==> src/rtl/gray_pkg.sv <==
// Shared Gray/binary conversion helpers for the Gray counter and async FIFO pointer logic.
// Arguments are zero-extended to GRAY_MAX_WIDTH; callers truncate results to their own width.
package gray_pkg;

  localparam int GRAY_MAX_WIDTH = 32;

  function automatic logic [GRAY_MAX_WIDTH-1:0] bin2gray(input logic [GRAY_MAX_WIDTH-1:0] b);
    return b ^ (b >> 1);
  endfunction

  // Prefix XOR from the MSB down; zero-extended upper bits leave the low bits unaffected.
  function automatic logic [GRAY_MAX_WIDTH-1:0] gray2bin(input logic [GRAY_MAX_WIDTH-1:0] g);
    logic [GRAY_MAX_WIDTH-1:0] b;
    b[GRAY_MAX_WIDTH-1] = g[GRAY_MAX_WIDTH-1];
    for (int i = GRAY_MAX_WIDTH - 2; i >= 0; i--) begin
      b[i] = b[i+1] ^ g[i];
    end
    return b;
  endfunction

endpackage

==> src/rtl/gray_to_bin.sv <==
// Combinational Gray-to-binary converter, shared by the counter load path and FIFO pointer compare.
module gray_to_bin
  import gray_pkg::*;
#(
  parameter int WIDTH = 8
) (
  input  logic [WIDTH-1:0] gray,
  output logic [WIDTH-1:0] bin
);

  assign bin = WIDTH'(gray2bin(GRAY_MAX_WIDTH'(gray)));

endmodule

==> src/rtl/gray_counter_param.sv <==
// Parametrised up/down Gray counter with Gray-format load, wrap/saturate mode and terminal flags.
// Every output is a flop so downstream synchronisers never see decode glitches.
module gray_counter_param
  import gray_pkg::*;
#(
  parameter int          WIDTH    = 8,
  parameter int          SATURATE = 0,
  parameter int unsigned RST_VAL  = 0
) (
  input  logic             clk,
  input  logic             rst,
  input  logic             enable,
  input  logic             up,
  input  logic             load,
  input  logic [WIDTH-1:0] load_gray,
  output logic [WIDTH-1:0] gray_out,
  output logic [WIDTH-1:0] bin_out,
  output logic             at_max,
  output logic             at_min,
  output logic             wrap
);

  localparam logic [WIDTH-1:0] MAX_VAL  = {WIDTH{1'b1}};
  localparam logic [WIDTH-1:0] RST_BIN  = WIDTH'(RST_VAL);
  localparam logic [WIDTH-1:0] RST_GRAY = WIDTH'(bin2gray(GRAY_MAX_WIDTH'(RST_VAL)));
  localparam bit               SAT_EN   = (SATURATE != 0);

  logic [WIDTH-1:0] cnt;
  logic [WIDTH-1:0] cnt_next;
  logic [WIDTH-1:0] load_bin;
  logic [WIDTH:0]   inc_sum;
  logic [WIDTH:0]   dec_sum;
  logic             wrap_next;

  gray_to_bin #(.WIDTH(WIDTH)) u_load_conv (
    .gray (load_gray),
    .bin  (load_bin)
  );

  // The carry/borrow out of the extra bit doubles as the max/zero boundary detect.
  assign inc_sum = {1'b0, cnt} + {{WIDTH{1'b0}}, 1'b1};
  assign dec_sum = {1'b0, cnt} - {{WIDTH{1'b0}}, 1'b1};

  always_comb begin
    cnt_next  = cnt;
    wrap_next = 1'b0;
    if (load) begin
      cnt_next = load_bin;
    end else if (enable) begin
      if (up) begin
        if (!inc_sum[WIDTH]) begin
          cnt_next = inc_sum[WIDTH-1:0];
        end else if (!SAT_EN) begin
          cnt_next  = inc_sum[WIDTH-1:0];
          wrap_next = 1'b1;
        end
      end else begin
        if (!dec_sum[WIDTH]) begin
          cnt_next = dec_sum[WIDTH-1:0];
        end else if (!SAT_EN) begin
          cnt_next  = dec_sum[WIDTH-1:0];
          wrap_next = 1'b1;
        end
      end
    end
  end

  always_ff @(posedge clk) begin
    if (!rst) begin
      cnt      <= RST_BIN;
      gray_out <= RST_GRAY;
      at_max   <= (RST_BIN == MAX_VAL);
      at_min   <= (RST_BIN == '0);
      wrap     <= 1'b0;
    end else begin
      cnt      <= cnt_next;
      gray_out <= WIDTH'(bin2gray(GRAY_MAX_WIDTH'(cnt_next)));
      at_max   <= (cnt_next == MAX_VAL);
      at_min   <= (cnt_next == '0);
      wrap     <= wrap_next;
    end
  end

  assign bin_out = cnt;

endmodule

==> config.mk <==
export PLATFORM = asap7
export DESIGN_NAME = gray_counter_param
export DESIGN_NICKNAME = d
export VERILOG_FILES = /design/src/rtl/gray_pkg.sv /design/src/rtl/gray_to_bin.sv /design/src/rtl/gray_counter_param.sv
export SDC_FILE = /design/constraint.sdc
export NUM_CORES = 1
export LEC_CHECK = 0
export BUFFER_PORTS_ARGS = -buffer_cell BUFx2_ASAP7_75t_R
export CAP_MARGIN = 5
export CORE_UTILIZATION = 40
export CORNER = BC
export CTS_CLUSTER_DIAMETER = 25
export CTS_CLUSTER_SIZE = 28
export DETAILED_ROUTE_END_ITERATION = 12
export PLACE_DENSITY = 0.62
export REMOVE_ABC_BUFFERS = 1
export SYNTH_ARGS = -nofsm -noshare
export SYNTH_HDL_FRONTEND = slang
export SYNTH_SLANG_ARGS = --single-unit
==> constraint.sdc <==
# times in ps, capacitances in fF
create_clock -name clk -period 380 [get_ports clk]
set_clock_uncertainty 10 [all_clocks]
set_input_delay 0 -clock clk [delete_from_list [all_inputs] [get_ports clk]]
set_output_delay 0 -clock clk [all_outputs]
set_load 2 [all_outputs]
Word-level counts from Yosys, hierarchy flattened. Cells that the tools add are included.

Output and inout bits: 19. Register bits: 19. Bits of input ports: 13.

Add/sub/neg operators: 2. Equal/unequal tests: 1. Muxes and demuxes: 6. Reduce and logical (&&, ||, !) cells: 2. Bitwise gates (word level): 10.

Operators with widths (number): two-way mux 8 bit (3); adder 8 x 1 -> 9 bit (second input constant) (1); subtractor 8 x 1 -> 9 bit (second input constant) (1); equality test 8 bit (second input constant) (1); logical NOT 8 bit (1); bitwise XOR 8 x 7 -> 8 bit (1); bitwise XOR 1 bit (7); two-way mux 1 bit (3); OR reduction 3 bit (1); NOT 1 bit (2).

Depth between registers and ports, before layout. Gate-level depths: netlist of run 1.

Depth in word-level cells: 9. Gate-level depth with buffers: 8.

Modules after synthesis. From an unflattened synthesis of run 1, not the netlist that was laid out.

Cell total of the unflattened synthesis: 159. Area, all modules: 19.741 um^2.

By module, submodules not included: gray_counter_param (area an instance 17.569 um^2, instances 1, cells each 144); gray_to_bin (area an instance 2.172 um^2, instances 1, cells each 15).

Worst setup path after synthesis of run 1. Ideal clock, no wire load.

Kind: register to register. From: register cnt[2], in the netlist bin_out[2]. To: register at_max. Cell stages (with the launch flop): 8. Data arrival time: 229.9 ps. Setup time: 15.4 ps. Required time: 354.6 ps. Setup slack: 124.7 ps. Path through: DFFHQNx1 > OR5x1 > OR3x1 > AO221x1 > XNOR2x1 > AO21x1 > AND5x1 > AND4x2.

Word-level cells in the longest chain between the ends: 5.

Ends and longest elaborated chain: from (decl) (line gray_counter_param.sv:28) `logic [WIDTH-1:0] cnt;`; from (signal assigned) (line gray_counter_param.sv:76) `cnt <= cnt_next;`; subtractor 8 x 1 -> 9 bit / adder 8 x 1 -> 9 bit (equally long branches) (line gray_counter_param.sv:42, gray_counter_param.sv:41); two-way mux 8 bit (line gray_counter_param.sv:50) `if (up) begin`; two-way mux 8 bit (*) (line gray_counter_param.sv:49) `end else if (enable) begin`; two-way mux 8 bit (*) (line gray_counter_param.sv:47) `if (load) begin`; equality test 8 bit (*) (line gray_counter_param.sv:78) `at_max <= (cnt_next == MAX_VAL);`; to (signal assigned) (line gray_counter_param.sv:72) `at_max <= (RST_BIN == MAX_VAL);`; to (signal assigned) (line gray_counter_param.sv:78); to (decl) (line gray_counter_param.sv:18) `output logic at_max,`.

Every way passes the cells marked *; elsewhere a longest branch is shown, timed or not. A chain may end at the register's enable or synchronous reset.

Worst setup path after layout of run 1.
From: register cnt[0], in the netlist bin_out[0]. To: register at_max.

The elaborated chain is that of the path after synthesis.

==> impl_metrics.ini, run 1 <==
[pwr]
swShare = 0.3290
netSwitchingPower_uw = 88.52
ir_drop_mv = 2.071
clockPowerShare = 0.149
combPwrFrac = 0.490
p_per_area_nw_per_um2 = 11350
fin_total_pwr_uw = 269.1
p_int_uw = 180.5
p_seq_frac = 0.360
leakagePower_nw = 15.42

[clocking]
postCtsSetupBuffers = 0
cts_root_buf = BUFx2
htreeDepth = 1
clockBufferDepth = 2
clock_sinks = 18
cts_buffers = 3
insertion_delay_ps = 33
clk_pin_slew_ps = 23
cts_tree = done

[yosys]
yosysWarnings = 1
synth-adder-area-share = 0
ys_seq_area_frac = 0.2681
synth_cells = 161
yosys.area_share.simple = 0.2941
yosys.area_share.xor_xnor = 0.2159
synthTopCellsByCount = 25 x INVx1, 23 x AND2x2, 18 x DFFHQNx1, 14 x XNOR2x2
synth.most_common_cell = INVx1
synth_comb_area_leader = simple AND/OR/NAND/NOR gates
ys_types = 30
synthArstFlopShare = 0
synth_area_leaders = DFFHQNx1 27%, XNOR2x2 11%, AND2x2 10%
ys_ff_latch = 18
synth-main-ff-cell = DFFHQNx1
avgSynthCellArea_sq_um = 0.1216
synth_compound_area_frac = 0.1400
syn_area_sq_um = 19.58
synth_top_area_share = 0.2681
yosysTopAreaCell = DFFHQNx1

[routing]
m3_length_microns = 165
avgRoutedWirePerCell_microns = 1.468
drtIter0Drc = 36
drt-m2-wl_microns = 150
antenna_left = 0
firstDrtPassIters = 4
avgViaCountPerCell = 5.730
post-route-drc-count = 0
wl_m4_microns = 33
vias = 1421
totalWireLength_microns = 364

[sta]
tightest_slew_ps = 54.59
hold_violations = 0
min_period_ps = 264.3
setup_slack_ps = 115.7
finalSetupViolCount = 0
max_freq_mhz = 3783
final.setup.tns_ps = 0
fin_crit_sh = 0.6956
rsz0062_at_grt = no
slew_headroom = 0.8294
maxSlewViolCount = 0

[placement]
placed_area_sq_um = 22.79
place_congestion = 0.4846
port_buffers = 31
hpwlAfterDp_microns = 301.8
dp_slack_ps = 114.3

[cells_and_area]
drive_gt1_frac = 0.4899
design_area_sq_um = 23.71
fill_cells = 272
multi_input_area_sq_um = 12.73
seqCellArea_sq_um = 5.249
final_nets = 212
antenna_cells = 0
area_growth_pct = 21.07

[setup_path]
cp_max_fo = 7
crit_required_ps = 397
criticalPathCategory = reg2reg
end_kind = flop
cp.arrival_ps = 281
worst_setup_path_start_kind = flop

[global_route]
grt_max_degree = 17
grt_pass1_vias = 1362
track_usage = 0.05843
grt_pass1_wl_microns = 586
grt-ovfl-total = 0

[min_path]
hold_path.class = in2reg

[floorplan]
die_height_microns = 8.996
die_w_microns = 8.996
die-area_sq_um = 80.93
pin_count = 32
core-area_sq_um = 47.02
initial_utilization = 0.4164
fp-row-count = 25

[outcome]
outcome = complete, no violations

[job]
cap_violations = 0
==> per-stage QoR <==
step	hold slack, ps	utilization	instances
after floorplan	-15.41	-	155
after global placement	14.33	0.4847	236
after detailed placement	14.40	0.4847	236
after CTS	0.7155	0.5042	248
after global routing	1.251	0.5042	248
final	1.933	0.5042	248
==> worst paths after layout <==
path	depth (start not counted)	to	slack (ps)	from
worst min-delay path	3	gray_out[0]	2	load_gray[0]
worst max register to register	7	at_max	116	bin_out[0]
worst min register to register	2	wrap	54	gray_out[7]
worst max-delay path	7	at_max	116	bin_out[0]
==> sequential cells by signal, indices dropped and copies added (netlist names) <==
name,cells
gray_out,8
bin_out,7
at_max,1
at_min,1
wrap,1
==> routing by layer <==
| metal | global-route usage | share of wire |
|---|---|---|
| M3 | 0.1132 | 0.45 |
| M6 | 0 | 0 |
| M7 | 0 | 0 |
| M2 | 0.1283 | 0.41 |
| M5 | 0.02308 | 0.041 |
| M4 | 0.01994 | 0.091 |
==> placed cells by master (no fill, tap or decap), types with 2 or more instances in the layout <==
| cell type | count |
|---|---|
| AND2x2 | 23 |
| XNOR2x2 | 14 |
| OA211x2 | 2 |
| OAI21x1 | 2 |
| XNOR2x1 | 3 |
| OA21x2 | 4 |
| OR4x1 | 3 |
| AND4x1 | 5 |
| XOR2x2 | 8 |
| AND5x1 | 2 |
| OR5x1 | 2 |
| NAND2x1 | 8 |
| AO221x1 | 3 |
| AND3x1 | 5 |
| DFFHQNx1 | 18 |
| AOI21x1 | 3 |
| OR3x1 | 4 |
| NOR2x1 | 7 |
| AO21x1 | 7 |
| BUFx2 | 42 |
| INVx1 | 25 |
==> critical path, cell delays in order, from the launching register on <==
cell      delay [ps]
DFFHQNx1          57
OR5x1             46
OR3x1             29
AO221x1           27
XNOR2x1            9
AO21x1            22
AND5x1            31
AND4x2            25
==> cells by family after synthesis <==
family | count (synthesis)
AOI/OAI and AO/OA | 24
xor gates and xnor gates | 26
buffers and inverters | 31
DFF | 18
and+or+nand+nor | 62
==> power by group through the flow <==
stage | clock network [mW] | logic, mW | registers (mW)
final | 0.0402 | 0.132 | 0.0969
after global routing | 0.0422 | 0.138 | 0.0977
after CTS | 0.0405 | 0.133 | 0.0968
after detailed placement | 0 | 0.131 | 0.0996
after global placement | 0 | 0.130 | 0.0992
after floorplan | 0 | 0.105 | 0.0984
==> repair_timing <==
action                                 in CTS  in global routing
endpoints found under the hold margin      17                  0
hold buffers                                8                  0
gates resized for setup                     0                  0
==> cell type report <==
class / instances / share of cell area
tap: 50 / 0.06150
timing repair buffer: 39 / 0.1199
multi-input combinational: 112 / 0.5369
sequential: 18 / 0.2214
inverter: 25 / 0.04613
clock buffer: 4 / 0.01415
Power figures use the tool's default switching activity.
==> inputs of run 2 (changes only) <==
ABC_AREA = 1   (was default)
PLACE_DENSITY = 0.64   (was 0.62)
clock period = 230 ps   (was 380 ps; I/O delays follow)
==> run 2 against run 1 <==
Compared with the run above:
- the run now ends with setup timing unresolved
- global-route usage decreased by 0.15 points
- critical path depth increased by 8
- sequential cell count unchanged
- via count increased by 7.9%
- register-to-register slack got worse by 130 ps
- synthesized area increased by 3.7%
- synthesized cell count increased by 11%
- hold slack got worse by 1.8 ps
- critical endpoint is now at_min
- largest power group unchanged
==> impl_metrics.ini, run 2 <==
[outcome]
outcome = finished, violations left
failed_checks = setup timing

[setup_path]
rr_startpoint = bin_out[0]
startpoint = bin_out[0]
crit_chain = NOR2x1 > NAND2x1 > NOR2x1 > NAND2x1 > NOR2x1 > NOR2x1 > INVx2 > NAND2x1 > XOR2x1 > AOI21x1 > INVx1 > NAND2x1 > NOR2x1 > NAND2x1 > OAI21x1
critical-path-top-delay-family = simple AND/OR/NAND/NOR gates
ff2ff_setup_slack_ps = -14
cp.arrival_ps = 258
r2r_cells = 15
endpoint = at_min
cp_slowest_stage_delay_ps = 46
crit_required_ps = 244
slowest_stage = DFFHQNx1
critical_path_cell_count = 15
criticalPathCategory = reg2reg
cp.buffers_inverters = 2
worst_setup_path_start_kind = flop
cp_max_fo = 4
end_kind = flop
rr_endpoint = at_min

[cells_and_area]
design_area_sq_um = 26.54
post-route-util = 0.5344
drive_gt1_frac = 0.4142
regMostFlops = gray_out
final_common_cell = BUFx2
antenna_cells = 0
final_nets = 254
area_growth_pct = 30.65
layout_common_cells = 43 x BUFx2, 33 x INVx1, 23 x NOR2x1, 20 x BUFx3, 18 x DFFHQNx1
largest_reg_flops = 8

[yosys]
ys_types = 26
ys_seq_area_frac = 0.2584
avgSynthCellArea_sq_um = 0.1135
synth.most_common_cell = INVx1
syn_area_sq_um = 20.31
synth_top_area_share = 0.2584
ys_ff_latch = 18
synth_area_leaders = DFFHQNx1 26%, NOR2x1 9.9%, OAI21x1 8.6%
synthArstFlopShare = 0
yosysWarnings = 1
synthTopCellsByCount = 33 x INVx1, 23 x NOR2x1, 18 x DFFHQNx1, 15 x NAND2x1, 15 x OAI21x1
synth_cells = 179
yosysTopAreaCell = DFFHQNx1
synth-main-ff-cell = DFFHQNx1

[placement]
port_buffers = 31
place_congestion = 0.4899
placed_area_sq_um = 25.43
dp_slack_ps = -15.05
hpwlAfterDp_microns = 300

[global_route]
grt_pass1_vias = 1471
grt-ovfl-total = 0
grt_pass1_wl_microns = 625
track_usage = 0.05688
grt_max_degree = 11

[clocking]
clk_pin_slew_ps = 22
htreeDepth = 1
insertion_delay_ps = 33
cts_buffers = 3
clockBufferDepth = 2
cts_tree = done
cts_root_buf = BUFx2
clock_sinks = 18

[pwr]
ir_drop_mv = 2.343
fin_total_pwr_uw = 385.5
p_per_area_nw_per_um2 = 14530
leakagePower_nw = 15.80

[floorplan]
die_height_microns = 9.125
core-area_sq_um = 49.66
die-area_sq_um = 83.27
pin_count = 32
fp-row-count = 26
die_w_microns = 9.125
initial_utilization = 0.4090

[routing]
m3_length_microns = 168
drtIter0Drc = 15
totalWireLength_microns = 350
wl_m4_microns = 20
avgRoutedWirePerCell_microns = 1.203
vias = 1533
firstDrtPassIters = 3
drt-m2-wl_microns = 145
avgViaCountPerCell = 5.268
antenna_left = 0
post-route-drc-count = 0

[sta]
setup_slack_ps = -13.66
max_freq_mhz = 4104
hold_slack_ps = 0.1292
hold_violations = 0
maxSlewViolCount = 0
tightest_slew_ps = 59.50
min_period_ps = 243.7
finalSetupViolCount = 4
slew_headroom = 0.8141
rsz0062_at_grt = yes
fin_crit_sh = 1.059

[job]
cap_violations = 0

[min_path]
hold_path.class = in2reg
==> run 2: cell types whose count changed after synthesis, moves of 7 or more <==
| cell | before | now |
|---|---|---|
| NOR2x1 | 7 | 23 |
| AND2x2 | 23 | 7 |
| NAND2x1 | 8 | 15 |
| XNOR2x2 | 14 | 2 |
| AOI21x1 | 3 | 13 |
| INVx1 | 25 | 33 |
| OAI21x1 | 2 | 15 |
==> run 2: stage by stage <==
step / std cells / TNS [ps]
2_1_floorplan: 176 / -63.46
3_3_place_gp: 277 / -26.13
3_5_place_dp: 277 / -37.75
4_1_cts: 289 / -29.87
5_1_grt: 291 / -78.82
6_report: 291 / -31.02
==> run 2: area by class of cell <==
class	instances	area (sq um)
Fill cell	292	23.12
Multi-Input combinational cell	120	13.15
Sequential cell	18	5.249
Timing Repair Buffer	60	4.666
Inverter	38	1.735
Tap cell	52	1.516
Clock buffer	3	0.2187
==> run 2: logic make-up (layout without fill, tap and decap cells) <==
| family | count (synthesis) | in the layout | synth area share |
|---|---|---|---|
| AND/OR/NAND/NOR | 67 | 67 | 0.3324 |
| AO/OA/AOI/OAI | 45 | 45 | 0.2477 |
| buffers and inverters | 41 | 101 | 0.09691 |
| flip-flops | 18 | 18 | 0.2584 |
| XOR/XNOR | 8 | 8 | 0.06461 |
==> run 2: worst min-delay path by stage <==
stage	cells after the start	start	to
global placement	2	rst	at_min
CTS	3	load	gray_out[1]
detailed placement	2	rst	at_min
finish	4	enable	wrap
floorplan	1	rst	at_min
global route	4	enable	wrap
==> run 2: worst register-to-register path, delay by kind of cell (launching register included) <==
family	cells	stage delay, ps
and+or+nand+nor	10	119
DFF	1	46
AOI/OAI and AO/OA	2	23
buffers and inverters	2	21
xor gates and xnor gates	1	17
==> run 2: power breakdown <==
group          internal, mW  switching (mW)  leakage [nW]  total [mW]
logic                0.0870           0.103          12.8       0.190
clock network        0.0179          0.0354         0.130      0.0533
registers             0.135         0.00668          2.88       0.142
==> run 2: timing repair <==
item / 4_1_cts / 5_1_grt
gates cloned: 0 / 0
setup endpoints to repair: 4 / 5
hold endpoints to repair: 15 / 1
hold buffers: 8 / 1
pin swaps: 3 / 4
resized for setup: 1 / 0
setup buffers: 1 / 2
==> run 2: layer usage <==
layer,GRT usage,up-vias,part of all wire
M3,0.1110,55,0.48
M2,0.1264,780,0.41
M1,-,678,-
M7,0,-,0
M4,0.01533,20,0.057
M6,0,0,0
M5,0.02402,0,0.046
==> inputs of run 3 (changes only) <==
CORE_ASPECT_RATIO = 0.9   (was default)
HOLD_SLACK_MARGIN = 15.0   (was default)
==> run 3 against run 2 <==
Compared with the run above:
- the run still ends with setup timing unresolved
- final area is 6.9% higher
- routed wire length is 8.9% higher
- critical path type unchanged
- global-route usage is 0.41 points higher
- combinational power is 11% higher
- worst setup slack worse by 0.19 ps
==> impl_metrics.ini, run 3 (synthesis results as in run 2) <==
[cells_and_area]
stdcell_count = 311
largest_reg_flops = 8
regMostFlops = gray_out
area_growth_pct = 39.70
final_common_cell = BUFx2
design_area_sq_um = 28.37
layout_common_cells = 60 x BUFx2, 33 x INVx1, 26 x BUFx3, 23 x NOR2x1, 18 x DFFHQNx1
antenna_cells = 0
drive_gt1_frac = 0.4753
final_nets = 277

[routing]
antenna_left = 0
drt-m2-wl_microns = 156
avgRoutedWirePerCell_microns = 1.225
firstDrtPassIters = 2
m3_length_microns = 183
post-route-drc-count = 0
vias = 1674
drtIter0Drc = 8
avgViaCountPerCell = 5.383
wl_m4_microns = 23
totalWireLength_microns = 381

[sta]
hold_violations = 0
hold_slack_ps = 15.92
maxSlewViolCount = 0
slew_headroom = 0.8087
finalSetupViolCount = 4
fin_crit_sh = 1.060
rsz0062_at_grt = yes
final.setup.tns_ps = -33.12
setup_slack_ps = -13.85
min_period_ps = 243.8
max_freq_mhz = 4101
tightest_slew_ps = 61.22

[clocking]
clock_sinks = 18
cts_root_buf = BUFx2
cts_tree = done
clockBufferDepth = 2
cts_buffers = 3
insertion_delay_ps = 34
htreeDepth = 1
clk_pin_slew_ps = 25

[min_path]
hp-start = rst
hold_path.class = in2reg
hold_depth = 6
hold_end = at_min

[global_route]
grt_pass1_vias = 1608
grt-ovfl-total = 0
grt_max_degree = 11
use_m2 = 0.1362
gr-usage-m4 = 0.01449
track_usage = 0.06098
grt_use_m3 = 0.1206
grt_pass1_wl_microns = 667
gr-max-usage-layer = M2

[setup_path]
slowest_stage = DFFHQNx1
crit_required_ps = 246
rr_endpoint = at_min
critical-path-top-delay-family = simple AND/OR/NAND/NOR gates
criticalPathCategory = reg2reg
worst_setup_path_start_kind = flop
cp_max_fo = 4
cp_slowest_stage_delay_ps = 47
cp.arrival_ps = 259
r2r_cells = 15
cp.buffers_inverters = 2
ff2ff_setup_slack_ps = -14
rr_startpoint = bin_out[0]
end_kind = flop
crit_chain = NOR2x1 > NAND2x1 > NOR2x1 > NAND2x1 > NOR2x1 > NOR2x1 > INVx2 > NAND2x1 > XOR2x1 > AOI21x1 > INVx1 > NAND2x1 > NOR2x1 > NAND2x1 > OAI21x1

[placement]
place_congestion = 0.4843
hpwlAfterDp_microns = 308.7
port_buffers = 31
placed_area_sq_um = 25.66
dpl.cell_count = 277

[pwr]
ir_drop_mv = 2.440
p_per_area_nw_per_um2 = 14810
fin_total_pwr_uw = 420.3
leakagePower_nw = 17.33

[floorplan]
die-area_sq_um = 83.32
die_height_microns = 8.760
initial_utilization = 0.4206
core-area_sq_um = 48.29
die_w_microns = 9.511
pin_count = 32
fp-row-count = 24

[outcome]
outcome = finished, violations left
failed_checks = setup timing

[job]
cap_violations = 0
-- run 3: changes by cell type in the layout (fill, tap and decap cells not counted), sizes merged --
cell  change
BUF      +24
-- run 3: worst register-to-register path, delay by kind of cell, from the launching register on --
family                    cells  stage delay, ps
DFF                           1              47
and+or+nand+nor              10             119
xor gates and xnor gates      1              17
AOI/OAI and AO/OA             2              22
buffers and inverters         2              21
-- run 3: how the worst max path moves through the flow --
stage | cells after the start | start | end
floorplan | 15 | bin_out[0] | at_min
global placement | 14 | bin_out[0] | at_max
detailed placement | 15 | bin_out[0] | at_min
CTS | 15 | bin_out[0] | at_min
global route | 15 | bin_out[0] | at_min
finish | 15 | bin_out[0] | at_min
-- run 3: stage by stage --
stage,setup slack [ps],util
floorplan,-21.58,-
global placement,-11.86,0.5314
detailed placement,-13.54,0.5314
CTS,-13.60,0.5845
global route,-26.02,0.5876
finish,-13.85,0.5876
-- run 3: area by class of cell --
type / instances / area (sq um)
fillers: 303 / 19.92
well taps: 48 / 1.400
repair buffers: 83 / 6.430
multi-input cells: 120 / 13.22
flip-flops and latches: 18 / 5.249
inverters: 38 / 1.735
clock buffers: 4 / 0.3353
-- run 3: what timing repair did --
action,in CTS,in global routing
resized for setup,1,4
hold buffers,28,0
hold endpoints to repair,18,0
pin swaps,2,7
setup endpoints to repair,4,6
setup buffers,2,0
-- run 3: per-layer routing --
metal,vias up,part of all wire
M6,0,0
M5,0,0.045
M1,724,-
M3,52,0.48
M4,17,0.060
M2,881,0.41
M7,-,0
-- run 3: where the power goes --
group / total [mW] / switching [mW] / internal [mW]
Sequential: 0.142 / 0.00667 / 0.135
Clock: 0.0677 / 0.0395 / 0.0282
Combinational: 0.211 / 0.109 / 0.101
